[config.mk]
export PLATFORM = ihp-sg13g2
export DESIGN_NAME = uart_frame_assembler
export DESIGN_NICKNAME = d
export VERILOG_FILES = /design/src/rtl/uart_frame_assembler.sv
export SDC_FILE = /design/constraint.sdc
export NUM_CORES = 1
export LEC_CHECK = 0
export ABC_AREA = 1
export BUFFER_PORTS_ARGS = -buffer_cell sg13g2_buf_2
export CELL_PAD_IN_SITES_DETAIL_PLACEMENT = 0
export CELL_PAD_IN_SITES_GLOBAL_PLACEMENT = 1
export CORE_MARGIN = 20
export CORE_UTILIZATION = 40
export CTS_BUF_LIST = sg13g2_buf_8
export CTS_CLUSTER_DIAMETER = 50
export CTS_CLUSTER_SIZE = 6
export DETAILED_ROUTE_END_ITERATION = 6
export GPL_TIMING_DRIVEN = 0
export PLACE_DENSITY_LB_ADDON = 0.1
export SYNTH_ARGS = -nofsm -noshare
export SYNTH_HDL_FRONTEND = slang
export SYNTH_SLANG_ARGS = --single-unit
[constraint.sdc]
create_clock -name CLK_SYS -period 1.3 [get_ports CLK_SYS]
set_input_delay 0.26 -clock CLK_SYS [delete_from_list [all_inputs] [get_ports CLK_SYS]]
set_output_delay 0.26 -clock CLK_SYS [all_outputs]
set_load 0.02 [all_outputs]
[src/rtl/uart_frame_assembler.sv]
// Byte/word bridge between a UART byte transceiver and the command layer.
// The RX side packs bytes into frames (MSB first); the TX side serialises response words.
module uart_frame_assembler #(
  parameter int FIFO_SIZE      = 3,
  parameter int BITWIDTH       = 8,
  parameter int TIMEOUT_CYCLES = 100000
) (
  input  logic                          CLK_SYS,
  input  logic                          RSTN,
  input  logic                          RX_VALID,
  input  logic [BITWIDTH-1:0]           RX_DATA,
  input  logic                          TX_RDY,
  output logic                          TX_START,
  output logic [BITWIDTH-1:0]           TX_DATA,
  output logic [BITWIDTH*FIFO_SIZE-1:0] FRAME_OUT,
  output logic                          FRAME_VALID,
  input  logic [BITWIDTH*FIFO_SIZE-1:0] RESP_IN,
  input  logic                          RESP_VALID,
  output logic                          RESP_READY,
  output logic                          TIMEOUT_PULSE
);

  localparam int FW = BITWIDTH * FIFO_SIZE;
  localparam int PW = FW - BITWIDTH;
  localparam int CW = $clog2(FIFO_SIZE);
  localparam int TW = (TIMEOUT_CYCLES > 2) ? $clog2(TIMEOUT_CYCLES) : 1;
  localparam logic [CW-1:0] LAST_BYTE = CW'(FIFO_SIZE - 1);
  localparam logic [TW-1:0] TIMER_MAX = TW'(TIMEOUT_CYCLES - 1);

  typedef enum logic [1:0] {IDLE, LOAD, WAIT_LOW, WAIT_HIGH} tx_state_t;

  logic [PW-1:0] sreg;
  logic [FW-1:0] rx_word;
  logic [CW-1:0] rcnt;
  logic [TW-1:0] timer;

  tx_state_t     state, state_next;
  logic [FW-1:0] tx_word, tx_word_next;
  logic [CW-1:0] tcnt, tcnt_next;
  logic          tx_start_next;
  logic [BITWIDTH-1:0] tx_data_next;
  logic          resp_ready_next;

  // Only the earlier FIFO_SIZE-1 bytes are stored; the newest byte comes straight from RX_DATA.
  assign rx_word = {sreg, RX_DATA};

  always_ff @(posedge CLK_SYS) begin
    if (!RSTN) begin
      sreg          <= '0;
      rcnt          <= '0;
      timer         <= '0;
      FRAME_OUT     <= '0;
      FRAME_VALID   <= 1'b0;
      TIMEOUT_PULSE <= 1'b0;
    end else begin
      FRAME_VALID   <= 1'b0;
      TIMEOUT_PULSE <= 1'b0;
      if (RX_VALID) begin
        sreg  <= rx_word[PW-1:0];
        timer <= '0;
        if (rcnt == LAST_BYTE) begin
          rcnt        <= '0;
          FRAME_OUT   <= rx_word;
          FRAME_VALID <= 1'b1;
        end else begin
          rcnt <= rcnt + 1'b1;
        end
      end else if (rcnt != '0) begin
        // A byte arriving on the expiry cycle wins over the timeout (handled above).
        if (timer == TIMER_MAX) begin
          rcnt          <= '0;
          timer         <= '0;
          TIMEOUT_PULSE <= 1'b1;
        end else begin
          timer <= timer + 1'b1;
        end
      end else begin
        timer <= '0;
      end
    end
  end

  always_ff @(posedge CLK_SYS) begin
    if (!RSTN) begin
      state      <= IDLE;
      tx_word    <= '0;
      tcnt       <= '0;
      TX_START   <= 1'b0;
      TX_DATA    <= '0;
      RESP_READY <= 1'b0;
    end else begin
      state      <= state_next;
      tx_word    <= tx_word_next;
      tcnt       <= tcnt_next;
      TX_START   <= tx_start_next;
      TX_DATA    <= tx_data_next;
      RESP_READY <= resp_ready_next;
    end
  end

  always_comb begin
    state_next      = state;
    tx_word_next    = tx_word;
    tcnt_next       = tcnt;
    tx_start_next   = 1'b0;
    tx_data_next    = TX_DATA;
    resp_ready_next = RESP_READY;
    case (state)
      IDLE: begin
        resp_ready_next = 1'b1;
        if (RESP_READY && RESP_VALID) begin
          tx_word_next    = RESP_IN;
          tcnt_next       = '0;
          resp_ready_next = 1'b0;
          state_next      = LOAD;
        end
      end
      LOAD: begin
        if (TX_RDY) begin
          tx_data_next  = tx_word[FW-1 -: BITWIDTH];
          tx_start_next = 1'b1;
          state_next    = WAIT_LOW;
        end
      end
      WAIT_LOW: begin
        if (!TX_RDY) state_next = WAIT_HIGH;
      end
      WAIT_HIGH: begin
        // Only a full low-then-high cycle of TX_RDY counts as a finished byte.
        if (TX_RDY) begin
          tx_word_next = tx_word << BITWIDTH;
          tcnt_next    = tcnt + 1'b1;
          if (tcnt == LAST_BYTE) begin
            state_next      = IDLE;
            resp_ready_next = 1'b1;
          end else begin
            state_next = LOAD;
          end
        end
      end
      default: state_next = IDLE;
    endcase
  end

endmodule

# Yosys cells after proc, flatten, opt, wreduce, memory -nomap -nowiden
# Index checks and enable logic that the tools add are counted.
# word_totals
mem_bits_rw,0
inputBits,37
romBits,0
mem_count,0
latchBits,0
reg_bits,99
# op_classes
n_div,0
muxes,23
n_shift,0
n_eq_ne,11
n_lt_le_gt_ge,0
reduce_logical,16
n_bitwise,2
add_sub_neg,3
mul,0
# ops
operator,n
two-way mux 24 bit,2
case mux 24 bit (2 select lines),1
two-way mux 2 bit,10
"adder 17 x 1 -> 17 bit, second input constant",1
"== test 17 bit, second input constant",1
"inequality test 2 bit, second input constant",5
AND reduction 2 bit,5
"== test 2 bit, second input constant",4
case mux 2 bit (4 select lines),1
nonzero test 2 bit,4
two-way mux 1 bit,7
AND reduction 3 bit,2
"adder 2 x 1 -> 2 bit, second input constant",2
case mux 2 bit (2 select lines),1
AND reduction 4 bit,1
OR reduction 4 bit,1
OR reduction 3 bit,1
"== test 2 x 1 -> 1 bit, second input constant",1
logical NOT 2 bit,1
inverter 1 bit,2
case mux 1 bit (2 select lines),1
logical AND 1 bit,1

# Longest topological paths before layout
# Gate-level depths: netlist of the first run.
# depth
depth_word,4
depth_mapped,10
mapped_depth_nobuf,10

# Worst setup path before layout of the first run
# No wires, ideal clock.
# synth_timing
path_type,flip-flop to flip-flop
start,reg timer[0]
end,reg timer[16]
stages_incl_launch_ff,10
t_required_ps,1181
setup_ps,119
arrival_time_ps,1194
period_less_slack_ps,1313
n_path_buf,0
setup_slack_ps,-13
cell_sequence,dfrbpq_1 > nand2_2 > nor3_2 > nand4_1 > nor3_2 > nand4_1 > nor3_2 > nand2_2 > nand2b_2 > nor2b_2
# synth_between
elab_chain_cells,2
elab_cells_between_ends,3
classes_between,add/sub: 1; eq/ne: 1; reduce/logical: 1
# synth_lines
element,line,rtl
start: declaration,35,logic [TW-1:0] timer;
start signal: assignment,75,timer <= timer + 1'b1;
"parallel branches: the longest is 2 deep, another holds adder 17 x 1 -> 17 bit",-,
# Several ways; the timed one is not identified.
# A chain may end at the register's enable or synchronous reset.

# Final worst setup path of the first run
# layout_timing
start,reg timer[2]
end,reg timer[16]
# The elaborated chain is that of the path after synthesis.

==> results of run 1 <==
[worst register-to-register path, delay by kind of cell, from the launching register on]
family / cells / stage delay, ns
simple gates: 8 / 0.99
flops: 1 / 0.19
buf+inv: 1 / 0.04
[layout make-up]
type / count / area (um2)
clock buffer: 17 / 401
timing repair buffer: 116 / 1060
tie: 99 / 719
fill: 1128 / 8860
multi-input combinational: 280 / 2550
sequential: 99 / 4860
inverter: 61 / 357
clock inverter: 13 / 70.8
buffer: 26 / 196
[cells in the final DEF (no fill, tap or decap), drive strengths merged]
master and count:
xor2 1, nand3 11, a21o 1, nor3 26, a22oi 1, tiehi 99
buf 159, and3 1, nor2b 21, o21ai 66, nand2 24, nand4 3
nor2 37, nor4 2, nand3b 2, inv 74, nand2b 5, or2 1
dfrbpq 99, a21oi 78
[routing by layer]
| metal | track usage, % | vias up | wire length, um |
|---|---|---|---|
| Metal5 | 0 | - | 0 |
| Metal1 | - | 2005 | - |
| Metal4 | 0.0412 | 0 | 129 |
| Metal2 | 16.6 | 1603 | 8450 |
| Metal3 | 11.0 | 34 | 7300 |
[state kept, by name, summed over array words and instances (netlist names)]
register and cells:
tcnt 2, FRAME_OUT 24, TX_START 1, state 2
FRAME_VALID 1, RESP_READY 1, rcnt 2, TIMEOUT_PULSE 1
sreg 16, timer 17, tx_word 24, TX_DATA 8
[through the flow]
| stage | setup slack [ns] | hold slack, ns | cell area (um2) | std cells |
|---|---|---|---|---|
| after floorplan | -0.0131 | 0.258 | 8600 | 565 |
| after global placement | -0.388 | 0.272 | 9240 | 636 |
| after detailed placement | -0.684 | 0.278 | 9440 | 663 |
| after CTS | -0.0981 | 0.193 | 10100 | 703 |
| after global routing | -0.205 | 0.187 | 10200 | 711 |
| final | -0.0313 | 0.210 | 10200 | 711 |
[worst max path at each step]
stage / to / cells after the start / slack [ns]
floorplan: timer[16] / 9 / -0.01
global placement: timer[8] / 9 / -0.39
detailed placement: timer[5] / 12 / -0.68
CTS: timer[16] / 9 / -0.1
global route: timer[16] / 9 / -0.21
finish: timer[16] / 9 / -0.03
[cell families after synthesis]
logic type	Yosys count	synth area share, %
compound gates	146	16.9
flops	99	61.5
simple gates	133	14.7
buf+inv	87	6.67
xor+xnor	1	0.184
other cells	1	0.0920
[power groups by stage]
stage,Combinational [mW],Sequential (mW),Clock [mW]
floorplan,0.298,4.49,0
global route,0.635,4.46,1.92
detailed placement,0.510,4.49,0
global placement,0.474,4.48,0
CTS,0.539,4.45,1.82
finish,0.566,4.45,1.77
[timing repair]
| action | 4_1_cts | 5_1_grt |
|---|---|---|
| pin swaps | 10 | 10 |
| gates resized for setup | 25 | 25 |
| endpoints found under the setup margin | 50 | 52 |
| setup buffers | 12 | 9 |
==> flow_metrics.py, run 1 <==
metrics = {
    "cts": {
        "clock-root-buffer": "buf_8",
        "hold_buffers": 0,
        "clk_pin_slew_ns": 0.03,
        "cts_tree": "built",
        "clock_path_buffers": 2,
        "cts_sinks": 99,
        "clk-insertion-delay-late_ns": 0.23,
        "cts-buffers-inserted": 17,
        "cts_max_level": 4,
    },
    "timing": {
        "clock_skew_ns": 0.00276,
        "worst_slew_pin_slew_ns": 0.278,
        "fin_crit_ns": 1.33,
        "rsz0062_at_grt": "true",
        "slew_viol_final": 0,
        "timing.fmax_mhz": 751,
        "setup_viol": 2,
        "post-route-period-util_pct": 102,
        "drv_fanout": 1,
        "setup_ws_ns": -0.0313,
        "timing.setup.tns_ns": -0.0443,
        "finalHoldViolCount": 0,
        "max_slew_margin_pct": 88.9,
    },
    "routing": {
        "drtAntennaViolNets": 0,
        "drt-initial-drc-count": 161,
        "via_count": 3642,
        "drc": 0,
        "drt_wl_total_um": 15900,
        "wl_per_cell_um": 22.3,
        "dr.pass1.iters": 4,
        "via_per_inst": 5.12,
    },
    "placed_design": {
        "port_buffers": 71,
        "gp_congestion": 0.521,
        "place_hpwl_um": 12400,
    },
    "pwr": {
        "p_sw_mw": 1.17,
        "power_frac_comb_pct": 8.3,
        "ir_worst_vdd_mv": 7.12,
        "p_leak_nw": 589,
        "power_frac_seq_pct": 65.6,
        "clkPwrFrac_pct": 26.1,
        "p_int_mw": 5.61,
        "fin_total_pwr_mw": 6.79,
        "swShare_pct": 17.3,
        "power_density_mw_per_mm2": 665,
    },
    "yosys": {
        "post-synth-top-area-cell": "dfrbpq_1",
        "ys_ff_latch": 99,
        "synthDistinctLibCells": 27,
        "syn-instance-count": 467,
        "ys.flop_type": "dfrbpq_1",
        "avgSynthCellArea_um2": 16.9,
        "ys_seq_area_share_pct": 61.5,
        "netlist_top_cells_count": "dfrbpq_1, a21oi_1, o21ai_1, inv_1, nor2_1",
        "syn-cell-area_mm2": 0.00789,
        "ys_top_cells_by_area": "dfrbpq_1, a21oi_1, o21ai_1, inv_1, nor2_1",
        "synth_top_area_share_pct": 61.5,
        "ys.warnings.count": 1,
        "yosysMostFrequentCell": "dfrbpq_1",
    },
    "setup_path": {
        "reg2reg_slack_ns": -0.03,
        "cp_top_family": "simple AND/OR/NAND/NOR gates",
        "cp_num_buf_inv": 1,
        "worst_setup_path_start_kind": "register",
        "cp.arrival_ns": 1.45,
        "crit_required_ns": 1.42,
        "timing.critical_path.cells": "inv_2 > nor3_2 > nand4_1 > nor3_2 > nand4_1 > nor3_2 > nand2_2 > nand2b_2 > nor2b_2",
        "r2r_start": "timer[2]",
        "cp_slowest_cell": "dfrbpq_1",
        "cp_max_fo": 4,
        "r2r_end": "timer[16]",
        "worstRegToRegCells": 9,
        "crit_top_cell": "nor3_2",
        "cp-startpoint": "timer[2]",
        "worstSetupPathType": "reg2reg",
        "crit_path_max_incr_delay_ns": 0.19,
        "critPathCaptureType": "register",
    },
    "die": {
        "die_x_um": 180,
        "row_count": 36,
        "core_area_mm2": 0.0191,
        "ios": 73,
        "tapCellCount": 0,
        "die_h_um": 180,
        "die_area_mm2": 0.0325,
        "start_util_pct": 41.3,
    },
    "status": {
        "violations": "max-fanout violations, negative setup slack",
        "status": "finished, violations left",
    },
    "cells_and_area": {
        "n_antenna_cell": 0,
        "drive_gt1_share_pct": 19.1,
        "utilization_pct": 53.5,
        "nets": 737,
        "syn2layout_area_growth_pct": 29.5,
    },
    "min_path": {
        "hold_class": "in2reg",
        "worstHoldStart": "RESP_IN[3]",
        "holdPathStages": 3,
        "worst_hold_path.endpoint": "tx_word[3]",
    },
    "grt": {
        "grt_usage_pct": 6.76,
        "antenna_found_initial": 0,
        "grt_pass1_wl_um": 24900,
        "grt_max_degree": 17,
        "grt_pass1_vias": 3912,
        "grt_overflow": 0,
    },
    "job": {
        "cap_violations": 0,
    },
}
No activity file was read; power rests on OpenSTA's default activity.
==> run 2: changes to the inputs <==
- CTS_BUF_LIST: sg13g2_buf_8 -> sg13g2_buf_8 sg13g2_buf_16
==> flow_metrics.py, run 2 (same netlist as run 1, synthesis figures left out) <==
metrics = {
    "cts": {
        "clock_path_buffers": 2,
        "hold_buffers": 0,
        "clk-insertion-delay-late_ns": 0.30,
        "cts_sinks": 99,
        "cts_max_level": 4,
        "clk_pin_slew_ns": 0.03,
        "cts-buffers-inserted": 17,
        "clock-root-buffer": "buf_8",
        "cts_tree": "built",
    },
    "die": {
        "start_util_pct": 41.3,
        "die_h_um": 180,
        "ios": 73,
        "die_x_um": 180,
        "tapCellCount": 0,
        "core_area_mm2": 0.0191,
        "row_count": 36,
        "die_area_mm2": 0.0325,
    },
    "setup_path": {
        "cp.arrival_ns": 1.46,
        "cp_max_fo": 3,
        "worst_setup_path_start_kind": "register",
        "crit_end": "timer[15]",
        "r2r_end": "timer[15]",
        "timing.critical_path.cells": "nand2_2 > nor3_2 > nand4_1 > nor3_2 > nand4_1 > nor3_2 > buf_2 > o21ai_1 > nor2b_1",
        "r2r_start": "timer[1]",
        "cp-startpoint": "timer[1]",
        "crit_required_ns": 1.48,
        "critPathCaptureType": "register",
        "reg2reg_slack_ns": 0.02,
        "crit_path_max_incr_delay_ns": 0.19,
        "worstRegToRegCells": 9,
        "worstSetupPathType": "reg2reg",
        "crit_top_cell": "nor3_2",
        "cp_slowest_cell": "dfrbpq_2",
    },
    "job": {
        "cap_violations": 0,
    },
    "grt": {
        "grt_max_degree": 17,
        "grt_pass1_wl_um": 25000,
        "grt_usage_pct": 6.79,
        "grt_overflow": 0,
        "grt_pass1_vias": 3922,
        "antenna_found_initial": 0,
    },
    "routing": {
        "via_per_inst": 5.06,
        "drt-initial-drc-count": 142,
        "drtAntennaViolNets": 0,
        "drc": 0,
        "drt_wl_total_um": 15900,
        "dr.pass1.iters": 4,
        "wl_per_cell_um": 22.3,
        "via_count": 3601,
    },
    "timing": {
        "setup_viol": 0,
        "drv_fanout": 1,
        "slew_viol_final": 0,
        "clock_skew_ns": 0.00842,
        "timing.fmax_mhz": 781,
        "fin_crit_ns": 1.28,
        "finalHoldViolCount": 0,
        "worst_slew_pin_slew_ns": 0.258,
        "max_slew_margin_pct": 89.7,
        "rsz0062_at_grt": "true",
        "post-route-period-util_pct": 98.4,
    },
    "placed_design": {
        "port_buffers": 71,
        "dpl_cell_area_mm2": 0.00944,
        "dpl.cell_count": 663,
        "place_hpwl_um": 12400,
        "gp_congestion": 0.521,
    },
    "pwr": {
        "p_leak_nw": 580,
        "power_density_mw_per_mm2": 744,
        "ir_worst_vdd_mv": 12.8,
    },
    "status": {
        "status": "finished, violations left",
        "violations": "max-fanout violations",
    },
    "cells_and_area": {
        "nets": 737,
        "postLayoutCellArea_mm2": 0.0105,
        "final_cell_mix": "tiehi, dfrbpq_1, buf_2",
        "syn2layout_area_growth_pct": 33.5,
        "fin_cells": 711,
        "n_antenna_cell": 0,
        "final_common_cell": "tiehi",
        "drive_gt1_share_pct": 18.7,
        "largestRegisters": "FRAME_OUT (24), tx_word (24), timer (17)",
    },
    "min_path": {
        "hold_class": "in2reg",
    },
}
## run 2: cell types whose count changed in the layout (fill, tap and decap cells not counted), moves of 2 or more
cell,previous run,this run
buf_16,0,16
buf_8,20,4
inv_2,5,7
inv_4,3,1
nor2_1,31,33
nor2_2,6,4
nor3_1,21,23
nor3_2,5,3
## run 2: timing repair
| action | CTS | global route |
|---|---|---|
| setup buffers | 11 | 9 |
| gates resized for setup | 26 | 19 |
| pin swaps | 9 | 12 |
| setup endpoints to repair | 50 | 52 |
## run 2: worst max-delay path, delay by kind of cell (launching register included)
| family | cells | cell delay (ns) |
|---|---|---|
| buf+inv | 1 | 0.12 |
| simple gates | 7 | 0.79 |
| compound gates | 1 | 0.06 |
| flops | 1 | 0.19 |
## run 2: cell type report
class                           count  area (um2)
Clock buffer                       17         749
Buffer                             26         212
Tie cell                           99         719
Sequential cell                    99        4860
Inverter                           61         350
Fill cell                        1112        8540
Timing Repair Buffer              116        1040
Multi-Input combinational cell    280        2530
Clock inverter                     13        70.8
## run 2: worst min path at each step
stage / end / from / slack, ns / depth (start not counted)
floorplan: timer[0] / timer[0] / 0.26 / 1
global placement: timer[0] / timer[0] / 0.27 / 1
detailed placement: timer[0] / timer[0] / 0.28 / 1
CTS: tx_word[3] / RESP_IN[3] / 0.13 / 3
global route: tx_word[3] / RESP_IN[3] / 0.13 / 3
finish: tx_word[3] / RESP_IN[3] / 0.15 / 3
## run 2: metal layers
metal   vias up  routed length (um)  track usage, %
Metal3       26                7300            11.1
Metal4        0                 222          0.0549
Metal5        -                   0               0
Metal2     1568                8340            16.6
Metal1     2007                   -               -
## run 2: stage by stage
step                      util [%]  hold slack, ns  TNS, ns  total power [mW]  setup WS (ns)
after floorplan                  -           0.258  -0.0131              4.79        -0.0131
after global placement        48.4           0.272   -11.94              4.96         -0.388
after detailed placement      49.5           0.278   -18.26              5.00         -0.684
after CTS                     54.5           0.131   -0.144              7.85        -0.0981
after global routing          55.2           0.130   -0.559              8.09         -0.111
final                         55.2           0.148        0              7.83         0.0203
## run 2: power breakdown
group,switching [mW],internal [mW]
registers,0.0652,4.39
logic,0.324,0.248
clock network,0.932,1.87
==> run 3: changes to the inputs <==
- GPL_TIMING_DRIVEN: 0 -> not set
- clock period: 1.3 -> 1.32 ns (I/O delays scaled with it)
==> flow_metrics.py, run 3 (same netlist as run 1, synthesis figures left out) <==
metrics = {
    "status": {
        "status": "finished, violations left",
        "violations": "max-fanout violations",
    },
    "die": {
        "start_util_pct": 41.3,
        "die_area_mm2": 0.0325,
        "die_h_um": 180,
        "core_area_mm2": 0.0191,
        "ios": 73,
        "row_count": 36,
        "die_x_um": 180,
        "tapCellCount": 0,
    },
    "timing": {
        "timing.setup.tns_ns": 0,
        "clock_skew_ns": 0.00343,
        "fin_crit_ns": 1.27,
        "setup_viol": 0,
        "post-route-period-util_pct": 96.5,
        "rsz0062_at_grt": "true",
        "worst_slew_pin_slew_ns": 0.240,
        "timing.fmax_mhz": 785,
        "slew_viol_final": 0,
        "finalHoldViolCount": 0,
        "max_slew_margin_pct": 90.4,
        "drv_fanout": 1,
        "setup_ws_ns": 0.0466,
    },
    "grt": {
        "grt_usage_pct": 6.01,
        "grt_max_degree": 17,
        "grt_overflow": 0,
        "grt_pass1_wl_um": 22600,
        "antenna_found_initial": 0,
        "grt_pass1_vias": 3789,
    },
    "cts": {
        "clock_path_buffers": 2,
        "hold_buffers": 0,
        "clk_pin_slew_ns": 0.03,
        "clk-insertion-delay-late_ns": 0.30,
        "cts_tree": "built",
        "clock-root-buffer": "buf_8",
        "cts-buffers-inserted": 17,
        "cts_max_level": 4,
        "cts_sinks": 99,
    },
    "cells_and_area": {
        "syn2layout_area_growth_pct": 32.5,
        "largestRegisters": "FRAME_OUT (24), tx_word (24), timer (17)",
        "final_common_cell": "tiehi",
        "utilization_pct": 54.8,
        "fin_cells": 702,
        "n_antenna_cell": 0,
        "multi_input_area_mm2": 0.00251,
        "nets": 728,
        "final_cell_mix": "tiehi, dfrbpq_1, a21oi_1, buf_2, inv_1",
        "drive_gt1_share_pct": 16.8,
        "n_fill_cell": 1099,
        "regArea_mm2": 0.00485,
    },
    "routing": {
        "drt-initial-drc-count": 129,
        "drtAntennaViolNets": 0,
        "via_count": 3510,
        "dr.pass1.iters": 4,
        "drc": 0,
        "metal4_length_um": 46,
        "dr_wl_metal3_um": 6310,
        "drt-metal2-wl_um": 7680,
        "via_per_inst": 5.00,
        "drt_wl_total_um": 14000,
        "wl_per_cell_um": 20.0,
    },
    "setup_path": {
        "cp_max_fo": 4,
        "crit_required_ns": 1.50,
        "worstRegToRegCells": 9,
        "cp.arrival_ns": 1.45,
        "critPathCaptureType": "register",
        "worstSetupPathType": "reg2reg",
        "worst_setup_path_start_kind": "register",
    },
    "placed_design": {
        "gp_congestion": 0.513,
        "port_buffers": 72,
        "dp_slack_ns": 0.0784,
        "place_hpwl_um": 11000,
        "dpl.cell_count": 667,
    },
    "job": {
        "cap_violations": 0,
    },
    "min_path": {
        "hold_class": "in2reg",
        "holdPathStages": 3,
    },
    "pwr": {
        "ir_worst_vdd_mv": 6.51,
        "power_density_mw_per_mm2": 734,
        "p_leak_nw": 589,
    },
}
## run 3: path summary, 6_finish.rpt
path | start | end | slack, ns
worst min-delay path | RX_DATA[3] | sreg[3] | 0.15
worst min register to register | TX_DATA[2] | TX_DATA[2] | 0.29
worst max-delay path | timer[1] | timer[16] | 0.05
worst max register to register | timer[1] | timer[16] | 0.05
## run 3: routing by layer
| metal | up-vias | part of all wire, % | GRT usage [%] |
|---|---|---|---|
| Metal1 | 1990 | - | - |
| Metal2 | 1506 | 55 | 14.9 |
| Metal3 | 14 | 45 | 9.74 |
| Metal4 | 0 | 0.33 | 0 |
| Metal5 | - | 0 | 0 |
## run 3: final cells by class
cell class              count  area share (%)
clock buffers              17            7.17
clock inverters            13           0.677
inverters                  61            3.21
multi-input cells         280            24.0
flip-flops and latches     99            46.5
tie cells                  99            6.88
repair buffers            133            11.6
## run 3: what timing repair did
| action | 4_1_cts | 5_1_grt |
|---|---|---|
| gates resized for setup | 0 | 7 |
| endpoints found under the setup margin | 0 | 5 |
| setup buffers | 0 | 5 |
## run 3: report_power, final
part / internal (mW) / switching (mW)
sequential: 4.32 / 0.0643
combinational: 0.244 / 0.294
clock: 1.84 / 0.898
total: 6.41 / 1.26
## run 3: through the flow
stage	hold WS [ns]	instance area [um2]	power (mW)
floorplan	0.258	8600	4.72
global placement	0.268	9570	4.95
detailed placement	0.273	9570	4.96
CTS	0.132	10400	7.73
global route	0.148	10400	7.91
finish	0.153	10400	7.66
## run 3: critical path, cell delays in order, from the launching register on
cell	delay, ns
dfrbpq_2	0.19
nand2_2	0.07
nor3_2	0.08
nand4_1	0.15
nor3_2	0.11
nand4_1	0.17
nor3_2	0.18
nand2_2	0.09
nand2b_2	0.03
nor2b_2	0.09
